===== src/rtl/draw_pkg.sv =====
// Shared types and constants for the frame drawing sequencer.
package draw_pkg;

  localparam int NUM_OBJ = 5;

  localparam int OBJ_PLAYER = 0;
  localparam int OBJ_E0     = 1;
  localparam int OBJ_E1     = 2;
  localparam int OBJ_E2     = 3;
  localparam int OBJ_E3     = 4;

  localparam logic [2:0] ERASE_COLOUR = 3'b000;

  typedef enum logic [2:0] {
    IDLE,
    E_START,
    E_WAIT,
    SNAP,
    D_START,
    D_WAIT,
    FIN
  } state_t;

endpackage


===== src/rtl/draw_watchdog.sv =====
// Per-object watchdog: cleared on each object start, counts wait cycles,
// flags the terminal count TIMEOUT-1.
module draw_watchdog #(
  parameter int TIMEOUT = 2048
) (
  input  logic clk,
  input  logic reset,
  input  logic clear,
  input  logic enable,
  output logic terminal
);

  localparam int CNT_W = (TIMEOUT > 2) ? $clog2(TIMEOUT) : 1;

  logic [CNT_W-1:0] count;

  assign terminal = (count == CNT_W'(TIMEOUT - 1));

  always_ff @(posedge clk or negedge reset) begin
    if (!reset) begin
      count <= '0;
    end else if (clear) begin
      count <= '0;
    end else if (enable && !terminal) begin
      count <= count + CNT_W'(1);
    end
  end

endmodule


===== src/rtl/draw_sequencer.sv =====
// Frame-level drawing controller: erase pass over last-drawn objects, coordinate
// snapshot, then draw pass over live objects, with tick queuing and a watchdog.
module draw_sequencer #(
  parameter int NUM_OBJ = 5,
  parameter int SEL_W   = 4,
  parameter int TIMEOUT = 2048
) (
  input  logic               clk,
  input  logic               reset,
  input  logic               frame_tick,
  input  logic [NUM_OBJ-1:0] alive,
  input  logic               obj_done,
  output logic [SEL_W-1:0]   obj_sel,
  output logic               erase,
  output logic               obj_start,
  output logic               snapshot,
  output logic               plot,
  output logic               busy,
  output logic               frame_done,
  output logic               overrun,
  output logic               timeout_err
);

  import draw_pkg::*;

  state_t             state, state_nx;
  logic [SEL_W-1:0]   sel_nx, sel_inc;
  logic [NUM_OBJ-1:0] drawn_mask, mask_shift;
  logic               pending;
  logic               sel_live, sel_last, in_wait, wait_done, wd_term;

  assign mask_shift = drawn_mask >> obj_sel;
  assign sel_live   = mask_shift[0];
  assign sel_last   = (obj_sel == SEL_W'(NUM_OBJ - 1));
  assign sel_inc    = sel_last ? '0 : obj_sel + SEL_W'(1);
  assign in_wait    = (state == E_WAIT) || (state == D_WAIT);
  assign wait_done  = in_wait && (obj_done || wd_term);

  draw_watchdog #(.TIMEOUT(TIMEOUT)) u_watchdog (
    .clk      (clk),
    .reset    (reset),
    .clear    (obj_start),
    .enable   (in_wait),
    .terminal (wd_term)
  );

  always_comb begin
    state_nx   = state;
    sel_nx     = obj_sel;
    erase      = 1'b0;
    obj_start  = 1'b0;
    snapshot   = 1'b0;
    frame_done = 1'b0;
    busy       = (state != IDLE);
    case (state)
      IDLE: begin
        if (frame_tick || pending) begin
          state_nx = E_START;
          sel_nx   = '0;
        end
      end
      E_START, D_START: begin
        erase = (state == E_START);
        if (sel_live) begin
          obj_start = 1'b1;
          state_nx  = (state == E_START) ? E_WAIT : D_WAIT;
        end else begin
          // Dead object: one cycle per skipped index, no start strobe.
          sel_nx = sel_inc;
          if (sel_last) state_nx = (state == E_START) ? SNAP : FIN;
        end
      end
      E_WAIT, D_WAIT: begin
        erase = (state == E_WAIT);
        if (obj_done || wd_term) begin
          sel_nx = sel_inc;
          if (state == E_WAIT) state_nx = sel_last ? SNAP : E_START;
          else                 state_nx = sel_last ? FIN : D_START;
        end
      end
      SNAP: begin
        snapshot = 1'b1;
        state_nx = D_START;
        sel_nx   = '0;
      end
      FIN: begin
        frame_done = 1'b1;
        state_nx   = IDLE;
      end
      default: state_nx = IDLE;
    endcase
  end

  always_ff @(posedge clk or negedge reset) begin
    if (!reset) begin
      state       <= IDLE;
      obj_sel     <= '0;
      plot        <= 1'b0;
      pending     <= 1'b0;
      overrun     <= 1'b0;
      timeout_err <= 1'b0;
      drawn_mask  <= '0;
    end else begin
      state   <= state_nx;
      obj_sel <= sel_nx;
      if (obj_start)      plot <= 1'b1;
      else if (wait_done) plot <= 1'b0;
      if (state == SNAP) drawn_mask <= alive;
      if (in_wait && wd_term && !obj_done) timeout_err <= 1'b1;
      // A tick arriving while a queued tick is being consumed stays queued.
      if (state == IDLE) begin
        pending <= pending && frame_tick;
      end else if (frame_tick) begin
        if (!pending) pending <= 1'b1;
        else          overrun <= 1'b1;
      end
    end
  end

endmodule

===== config.mk =====
export PLATFORM = ihp-sg13g2
export DESIGN_NAME = draw_sequencer
export DESIGN_NICKNAME = d
export VERILOG_FILES = /design/src/rtl/draw_pkg.sv /design/src/rtl/draw_watchdog.sv /design/src/rtl/draw_sequencer.sv
export SDC_FILE = /design/constraint.sdc
export NUM_CORES = 1
export LEC_CHECK = 0
export BUFFER_PORTS_ARGS = -buffer_cell sg13g2_buf_2
export CAP_MARGIN = 20
export CORE_ASPECT_RATIO = 1.4
export CORE_MARGIN = 35
export CORE_UTILIZATION = 25
export CTS_CLUSTER_DIAMETER = 100
export DETAILED_ROUTE_END_ITERATION = 8
export PLACE_DENSITY = 0.52
export SYNTH_ARGS = -nofsm -noshare
export SYNTH_HDL_FRONTEND = slang
export SYNTH_SLANG_ARGS = --single-unit

===== constraint.sdc =====
create_clock -name clk -period 1.4 [get_ports clk]
set_input_delay 0.14 -clock clk [delete_from_list [all_inputs] [get_ports clk]]
set_output_delay 0.14 -clock clk [all_outputs]
set_load 0.01 [all_outputs]

===== ihp-sg13g2_excerpts/config.mk =====
# Some lines of ihp-sg13g2/config.mk
# A value set with ?= is a default, which the design's own settings replace.
export DONT_USE_CELLS += \
sg13g2_lgcp_1 \
sg13g2_sighold \
sg13g2_slgcp_1 \
sg13g2_dfrbp_2
export CORE_MARGIN ?= 17.5
export PLACE_DENSITY ?= 0.65
export MIN_ROUTING_LAYER    ?= Metal2
export MAX_ROUTING_LAYER    ?= Metal5

===== ihp-sg13g2_excerpts/tech.lef =====
# Some lines of ihp-sg13g2/lef/sg13g2_tech.lef
LAYER Metal2
  TYPE ROUTING ;
  DIRECTION VERTICAL ;
  PITCH 0.48 ;
  WIDTH 0.20 ;
END Metal2
LAYER Metal3
  TYPE ROUTING ;
  DIRECTION HORIZONTAL ;
  PITCH 0.42 ;
  WIDTH 0.20 ;
END Metal3
LAYER Metal4
  TYPE ROUTING ;
  DIRECTION VERTICAL ;
  PITCH 0.48 ;
  WIDTH 0.20 ;
END Metal4
LAYER Metal5
  TYPE ROUTING ;
  DIRECTION HORIZONTAL ;
  PITCH 0.42 ;
  WIDTH 0.20 ;
END Metal5
# Some lines of ihp-sg13g2/lef/sg13g2_stdcell.lef
SITE CoreSite
  CLASS CORE ;
  SIZE 0.48 BY 3.78 ;
END CoreSite

===== ihp-sg13g2_excerpts/setRC.tcl =====
# Some lines of ihp-sg13g2/setRC.tcl
# Resistance in kohm and capacitance in pF, per um of wire. Final timing uses extracted values instead.
set_layer_rc -layer Metal2 -resistance 2.53519E-03 -capacitance 1.69121E-04
set_layer_rc -layer Metal3 -resistance 1.54329E-03 -capacitance 1.82832E-04
set_layer_rc -layer Metal4 -resistance 6.31424E-04 -capacitance 1.66454E-04
set_layer_rc -layer Metal5 -resistance 6.84051E-04 -capacitance 8.57431E-05
set_wire_rc -signal -resistance 2.07259E-03 -capacitance 1.73072E-04
set_wire_rc -clock -resistance 2.48603E-03 -capacitance 1.44812E-04

===== ihp-sg13g2_excerpts/cells.lib =====
/* Parts of the Liberty data used for synthesis and timing (excerpt, values as in the source).
   Cells: for some kinds of gate, the type with the most instances after synthesis of the first run.
   Some cells of the worst setup path after synthesis of the first run are included. Delay tables
   are given for some arcs of that path, cut to the rows and columns near its slews and loads. Where
   several tables fit an arc's edges, the slowest sets its delay; tables that set no delay on this
   path are left out. Other cells, attributes and tables are omitted. */
/* ihp-sg13g2/lib/sg13g2_stdcell_typ_1p20V_25C.lib */
library (sg13g2_stdcell_typ_1p20V_25C) {
  delay_model : table_lookup;
  capacitive_load_unit (1,pf);
  leakage_power_unit : "1pW";
  time_unit : "1ns";
  voltage_unit : "1V";
  input_threshold_pct_fall : 50;
  input_threshold_pct_rise : 50;
  nom_temperature : 25;
  nom_voltage : 1.2;
  output_threshold_pct_fall : 50;
  output_threshold_pct_rise : 50;
  slew_lower_threshold_pct_fall : 20;
  slew_lower_threshold_pct_rise : 20;
  slew_upper_threshold_pct_fall : 80;
  slew_upper_threshold_pct_rise : 80;
  operating_conditions (sg13g2_stdcell_typ_1p20V_25C) {
    process : 1;
    temperature : 25;
    voltage : 1.2;
  }
  lu_table_template (TIMING_DELAY_7x7ds1) {
    variable_1 : input_net_transition;
    variable_2 : total_output_net_capacitance;
  }
  cell (sg13g2_a21oi_1) {
    area : 9.072;
    pin (Y) {
      direction : "output";
      function : "!((A1*A2)+B1)";
      max_capacitance : 0.3;
      timing () {
        related_pin : "A2";
        timing_sense : negative_unate;
        timing_type : combinational;
        cell_fall (TIMING_DELAY_7x7ds1) {
          index_1 ("0.0186, 0.0966");
          index_2 ("0.001, 0.0234");
          values ( \
            "0.0437264, 0.138243", \
            "0.0725252, 0.175583" \
          );
        }
      }
    }
    pin (A1) {
      direction : "input";
      capacitance : 0.00301392;
    }
    pin (A2) {
      direction : "input";
      capacitance : 0.00304949;
    }
    pin (B1) {
      direction : "input";
      capacitance : 0.00287829;
    }
  }
  cell (sg13g2_dfrbpq_1) {
    area : 48.9888;
    cell_leakage_power : 510.516;
    pin (Q) {
      direction : "output";
      function : "IQ";
      max_capacitance : 0.3;
      timing () {
        related_pin : "CLK";
        timing_sense : non_unate;
        timing_type : rising_edge;
        cell_rise (TIMING_DELAY_7x7ds1) {
          index_1 ("0.0186, 0.0966");
          index_2 ("0.001, 0.0234, 0.039");
          values ( \
            "0.156312, 0.221556, 0.264872", \
            "0.193883, 0.259702, 0.303134" \
          );
        }
      }
    }
    pin (CLK) {
      direction : "input";
      capacitance : 0.00276968;
    }
    pin (D) {
      direction : "input";
      capacitance : 0.00141962;
    }
    pin (RESET_B) {
      direction : "input";
      capacitance : 0.00508666;
    }
    ff (IQ,IQN) {
      clear : "RESET_B'";
      clocked_on : "CLK";
      next_state : "D";
    }
  }
  cell (sg13g2_mux2_1) {
    area : 18.144;
    pin (X) {
      direction : "output";
      function : "(!S*A0)+(S*A1)";
      max_capacitance : 0.3;
      timing () {
        related_pin : "S";
        timing_sense : negative_unate;
        timing_type : combinational;
        when : "(A0 * !A1)";
        cell_fall (TIMING_DELAY_7x7ds1) {
          index_1 ("0.0186, 0.0966");
          index_2 ("0.001, 0.0234");
          values ( \
            "0.138607, 0.204684", \
            "0.171992, 0.237997" \
          );
        }
      }
    }
    pin (A0) {
      direction : "input";
      capacitance : 0.00278055;
    }
    pin (A1) {
      direction : "input";
      capacitance : 0.00288461;
    }
    pin (S) {
      direction : "input";
      capacitance : 0.00505031;
    }
  }
  cell (sg13g2_nand2_1) {
    area : 7.2576;
    cell_leakage_power : 81.2456;
    pin (Y) {
      direction : "output";
      function : "!(A*B)";
      max_capacitance : 0.3;
    }
    pin (A) {
      direction : "input";
      capacitance : 0.00288593;
    }
    pin (B) {
      direction : "input";
      capacitance : 0.00297812;
    }
  }
  cell (sg13g2_nor2_1) {
    area : 7.2576;
    cell_leakage_power : 82.9235;
    pin (Y) {
      direction : "output";
      function : "!(A+B)";
      max_capacitance : 0.3;
    }
    pin (A) {
      direction : "input";
      capacitance : 0.00304068;
    }
    pin (B) {
      direction : "input";
      capacitance : 0.00291906;
    }
  }
  cell (sg13g2_o21ai_1) {
    area : 9.072;
    cell_leakage_power : 126.64;
    pin (Y) {
      direction : "output";
      function : "!((A1+A2)*B1)";
      max_capacitance : 0.3;
    }
    pin (A1) {
      direction : "input";
      capacitance : 0.00337155;
    }
    pin (A2) {
      direction : "input";
      capacitance : 0.0033406;
    }
    pin (B1) {
      direction : "input";
      capacitance : 0.00320963;
    }
  }
  cell (sg13g2_or3_1) {
    area : 12.7008;
    pin (X) {
      direction : "output";
      function : "(A+B+C)";
      max_capacitance : 0.3;
      timing () {
        related_pin : "C";
        timing_sense : positive_unate;
        timing_type : combinational;
        cell_fall (TIMING_DELAY_7x7ds1) {
          index_1 ("0.0186, 0.0966");
          index_2 ("0.001, 0.0234");
          values ( \
            "0.11264, 0.18736", \
            "0.141305, 0.216676" \
          );
        }
      }
    }
    pin (A) {
      direction : "input";
      capacitance : 0.00259423;
    }
    pin (B) {
      direction : "input";
      capacitance : 0.00252763;
    }
    pin (C) {
      direction : "input";
      capacitance : 0.00240308;
    }
  }
}

; The excerpt's cells in the synthesized netlist of the first run
[synth_cell_usage]
columns = cell, n, area_um2
row1 = dfrbpq_1, 27, 1322.7
row2 = nor2_1, 22, 159.7
row3 = nand2_1, 16, 116.1
row4 = o21ai_1, 13, 117.9
row5 = mux2_1, 11, 199.6
row6 = a21oi_1, 5, 45.4
row7 = or3_1, 1, 12.7
row8 = other types (24), 69, 798.3
row9 = all cells, 164, 2772.3

; Cell delays on the worst setup path before layout of the first run
; Ideal clock, no wire load.
[synth_launch]
kind = reg-to-reg
launch_clk_at_ns = 0.0000
[synth_path_arcs]
columns = cell, arc, edges, input_transition_ns, output_load_pF, cell_delay_ns, out_arrival_ns
row1 = dfrbpq_1, CLK -> Q, rise -> rise, 0.0000, 0.0187, 0.1988, 0.1988
row2 = buf_8, A -> X, rise -> rise, 0.0851, 0.0294, 0.0994, 0.2982
row3 = mux2_1, S -> X, rise -> fall, 0.0310, 0.0059, 0.1583, 0.4565
row4 = a22oi_1, B1 -> Y, fall -> rise, 0.0435, 0.0057, 0.0948, 0.5513
row5 = a21oi_1, A2 -> Y, rise -> fall, 0.0904, 0.0051, 0.0889, 0.6402
row6 = or3_1, C -> X, fall -> fall, 0.0568, 0.0090, 0.1536, 0.7938
row7 = or2_2, A -> X, fall -> fall, 0.0524, 0.0133, 0.1550, 0.9488
row8 = mux2_1, S -> X, fall -> rise, 0.0485, 0.0014, 0.1296, 1.0783
[synth_path_end]
arrival_ns = 1.0783
t_required_ns = 1.2822
slack_ns = 0.2039

==> impl_metrics.ini, run 1 <==
[pwr]
p_per_area_nw_per_um2 = 908
ir_drop_v = 0.00984
p_leak_nw = 487
total_power_mw = 2.80

[critical_path]
r2r_slack_ps = 120
criticalPathCategory = flip-flop to output pin
critPathLaunchType = flip-flop
ff2ff_path_depth = 6
path_max_fanout = 5
crit_chain = mux2_1 > a22oi_1 > and2_1 > nor3_2 > buf_2 > buf_2
crit_path_top_delay_cell = dfrbpq_1
crit_required_ps = 1260
path_common_cell = buf_2
max_stage_delay_ps = 220
cp-end-kind = output pin
worstPathArrival_ps = 1150

[timing]
rsz0062_at_grt = no
period_share_pct = 92.1
setup_viol = 0
worst_pin_slew_ps = 293
fmax_mhz = 775
fin_skew_ps = 0.729
whs_ps = 129
tns_ps = 0
drv_slew = 0
period_needed_ps = 1290
final-hold-violation-count = 0
drv_fanout = 0
slew_headroom_pct = 88.3

[hold_path]
whs_path_depth = 3
min_path_type = input port to flip-flop

[clock_network]
clk_path_buf_depth = 2
hold_buffers = 0
cts_tree = built
clkTransAtPathRegs_ps = 50
cts-htree-levels = 2
numClockSinks = 27
cts-root-buf = buf_4
clk_latency_ps = 190
numCtsBuffers = 5

[die]
die_area_um2 = 30900
ios = 21
die_w_um = 159
tapCellCount = 0
initial_core_util_pct = 25.8
core_region_area_um2 = 10700
die_y_um = 195
row_count = 32

[finish]
final_nets = 214
mostFrequentLayoutCell = dfrbpq_1
fill_cells = 746
instances_no_fill = 204
seq_area_um2 = 1330
final_util_pct = 28.7
drive_above_1_share_pct = 17.2
syn2layout_area_growth_pct = 11.3
layout_common_cells = dfrbpq_1 (25), nor2_1 (22), buf_2 (21)
antenna_cells = 0
multiInputGateArea_um2 = 1330

[routing]
wl_metal3_um = 2280
routed_via_density = 5.79
vias = 1181
ant_nets = 0
drt-metal2-wl_um = 2800
drt_iter0_markers = 28
drc_errors = 0
routed_wl_um = 5110
wl_per_cell_um = 25.0
first_pass_iters = 4
wl_metal4_um = 20

[global_route]
grt_pass1_wl_um = 8010
grt_max_degree = 9
grt_use_total_pct = 2.28
grt_pass1_vias = 1243
antenna_found_initial = 0
grt-ovfl-total = 0

[synthesis]
synth_xor_area_share_pct = 5.76
synth_seq_cells = 27
syn_inst = 164
synth_comb_area_leader = simple AND/OR/NAND/NOR gates
yosysSeqAreaShare_pct = 47.7
yosys.area_share.simple_pct = 25.5
synth_area_um2 = 2770
synth_nets = 173
synth_area_per_cell_um2 = 16.9
synthMuxAreaShare_pct = 7.92
synth_compound_area_share_pct = 8.18
yosysUniqueCellTypes = 31
ys_warn_count = 1

[job]
drv_cap = 0

[run_status]
status = finished, final reports clean

[placed_design]
place_hpwl_um = 4160
port_buffers = 20
dp_cells = 196
place_congestion = 0.485
## cells by family after synthesis
group	Yosys count
AND/OR/NAND/NOR	80
flip-flops	27
AO/OA/AOI/OAI	23
multiplexers	12
XOR/XNOR	11
buffers and inverters	11
## per-layer routing
metal   part of all wire, %  GRT usage, %  vias up
Metal4                 0.39             0        0
Metal5                    0             0        -
Metal3                   45          3.71       10
Metal1                    -             -      661
Metal2                   55          5.60      510
## worst max-delay path, delay by kind of cell, from the launching register on
kind / cells / cell delay, ps
AND/OR/NAND/NOR: 2 / 230
AO/OA/AOI/OAI: 1 / 120
multiplexers: 1 / 190
buffers and inverters: 2 / 190
flip-flops: 1 / 220
## final timing paths
kind / endpoint / start
max: obj_start / obj_sel[2]
min: overrun / frame_tick
max reg2reg: obj_sel[2] / obj_sel[2]
min reg2reg: overrun / overrun
max in group asynchronous: plot / reset
min in group asynchronous: u_watchdog.count[2] / reset
## state kept, by name (all words and copies together), names as in the netlist
signal	count
obj_sel	4
pending	1
state	3
timeout_err	1
overrun	1
drawn_mask	5
plot	1
u_watchdog.count	11
## final cells by class
type                            count  share of cell area [%]
Sequential cell                    27                    43.0
Multi-Input combinational cell    126                    43.0
Timing Repair Buffer               40                    10.6
Clock buffer                        5                    2.35
Inverter                            5                   0.882
Clock inverter                      1                   0.176
## where the power goes
group,total (mW),switching [mW],internal [mW]
registers,1.45,0.116,1.34
logic,1.06,0.551,0.506
clock network,0.292,0.157,0.134
total,2.80,0.825,1.98
## synthesized netlist by cell type (all sizes together)
library cell  instances  share of area (%)
nand2b                5                1.6
nand4                 1               0.39
nor2b                 2               0.65
a21oi                 5                1.6
and3                  4                1.8
or3                   1               0.46
nand3                 7                2.3
a221oi                2                1.0
or2                   3                1.1
and4                  2                1.1
a21o                  1               0.46
nand3b                1               0.46
buf                   6                4.0
mux2                 12                7.9
inv                   5               0.98
xor2                  6                3.1
and2                  6                2.0
nor3                  9                3.2
xnor2                 5                2.6
dfrbpq               27                 48
nand2                16                4.2
nor4                  1               0.39
o21ai                13                4.3
nor2                 22                5.8
a22oi                 2               0.78
## metrics by stage
stage	instance area (um2)	worst slack [ps]
2_1_floorplan	2770	204
3_3_place_gp	2970	126
3_5_place_dp	2970	134
4_1_cts	3050	4.63
5_1_grt	3090	8.52
6_report	3090	110
## repair_timing
item | 4_1_cts | 5_1_grt
setup buffers | 0 | 2
endpoints found under the setup margin | 1 | 1
gates resized for setup | 1 | 4
Note: power is estimated with default switching activity, not from simulation.
==> inputs of run 2 (changes only) <==
Settings changed: REMOVE_ABC_BUFFERS set to 1.
==> run 2 against run 1 <==
  * Largest cell class is now multi-input gates
  * Fmax up 0.61%
  * Worst hold slack worse by 4.4 ps
  * Clock-buffer cell count unchanged
  * Utilization is the same
  * Register-to-register slack hardly changed
  * Combinational power is essentially flat
  * Critical path depth did not move
  * Clock power increased by 3%
  * Sequential power about the same
  * Design area stayed put
  * Global-route usage is 0.053 points higher
  * Die area stayed put
==> impl_metrics.ini, run 2 (synthesis results as in run 1) <==
[run_status]
status = finished, final reports clean

[global_route]
antenna_found_initial = 0
grt_max_degree = 9
grt-ovfl-total = 0
grt_pass1_vias = 1213
grt_use_total_pct = 2.33
grt_pass1_wl_um = 8200

[finish]
largest_registers = u_watchdog.count x11, drawn_mask x5, obj_sel x4
final_nets = 213
mostFrequentLayoutCell = dfrbpq_1
drive_above_1_share_pct = 17.7
antenna_cells = 0
regMostFlops = u_watchdog.count
syn2layout_area_growth_pct = 11.3
stdcell_area_um2 = 3090
layout_common_cells = dfrbpq_1 (26), nor2_1 (22), buf_2 (22)
largest_reg_flops = 11

[critical_path]
crit_required_ps = 1260
critPathLaunchType = flip-flop
cp-end-kind = output pin
worstPathArrival_ps = 1140
r2r_slack_ps = 130
startpoint = obj_sel[1]
criticalPathCategory = flip-flop to output pin
crit-reg2reg-launch = u_watchdog.count[0]
path_max_fanout = 7

[timing]
setup_viol = 0
period_share_pct = 91.6
fmax_mhz = 780
period_needed_ps = 1280
tns_ps = 0
fin_skew_ps = 3.29
final-hold-violation-count = 0
slew_headroom_pct = 90.7
worst_pin_slew_ps = 234
rsz0062_at_grt = no
drv_slew = 0
drv_fanout = 0

[clock_network]
numCtsBuffers = 5
cts-htree-levels = 2
cts_tree = built
clk_latency_ps = 200
clkTransAtPathRegs_ps = 50
clk_path_buf_depth = 2
cts-root-buf = buf_4
numClockSinks = 27

[pwr]
p_leak_nw = 488
pwr-share-clk_pct = 10.7
ir_drop_v = 0.0109
p_switching_uw = 836
seqPwrFrac_pct = 51.9
p_int_mw = 1.97
pwr-share-comb_pct = 37.4
swShare_pct = 29.8
p_per_area_nw_per_um2 = 911

[die]
die_y_um = 195
ios = 21
row_count = 32
die_area_um2 = 30900
tapCellCount = 0
die_w_um = 159
core_region_area_um2 = 10700
initial_core_util_pct = 25.8

[routing]
drt_iter0_markers = 74
wl_per_cell_um = 25.9
first_pass_iters = 4
routed_via_density = 5.98
routed_wl_um = 5260
vias = 1213
drc_errors = 0
ant_nets = 0

[hold_path]
min_path_type = input port to flip-flop
hp-start = frame_tick

[job]
drv_cap = 0

[placed_design]
place_hpwl_um = 4160
place_congestion = 0.496
dpl-instance-area_um2 = 2970
port_buffers = 20
## run 2: what timing repair did
item,in CTS,in global routing
setup endpoints to repair,1,3
pin swaps,0,0
gates resized for setup,1,5
hold buffers,0,0
setup buffers,1,0
## run 2: per-stage QoR
step	instances	util (%)	worst slack, ps	power [mW]	hold WS (ps)
2_1_floorplan	158	-	22.0	2.14	237
3_3_place_gp	196	27.7	133	2.50	279
3_5_place_dp	196	27.7	125	2.50	279
4_1_cts	203	28.5	9.72	2.82	113
5_1_grt	203	28.7	13.3	3.00	112
6_report	203	28.7	118	2.81	124
## run 2: path summary, 6_finish.rpt
kind,to,cells after the start
max,obj_start,6
min,pending,3
max reg2reg,state[1],7
min reg2reg,overrun,1
max in group asynchronous,drawn_mask[2],2
min in group asynchronous,state[2],1
## run 2: power by group through the flow
stage                     logic [mW]  clock network (mW)  registers [mW]
final                           1.05               0.300            1.46
after CTS                       1.05               0.317            1.46
after detailed placement        1.03                   0            1.47
after global routing            1.18               0.344            1.48
after global placement          1.03                   0            1.47
after floorplan                0.655                   0            1.48
## run 2: area by class of cell
class | count | area, um2
Sequential cell | 27 | 1320
Clock inverter | 1 | 5.44
Fill cell | 743 | 7650
Clock buffer | 5 | 72.6
Timing Repair Buffer | 39 | 323
Inverter | 5 | 27.2
Multi-Input combinational cell | 126 | 1330
## run 2: worst max-delay path: stages, from the launching register on
cell	delay [ps]
dfrbpq_2	220
mux2_1	160
nand3_1	120
and2_1	130
nor3_2	110
buf_2	110
buf_2	90
## run 2: metal layers
metal   up-vias  GRT usage (%)  routed length [um]
Metal2      533           5.89                2950
Metal3       16           3.67                2250
Metal5        -              0                   3
Metal4        2              0                  58
Metal1      662              -                   -
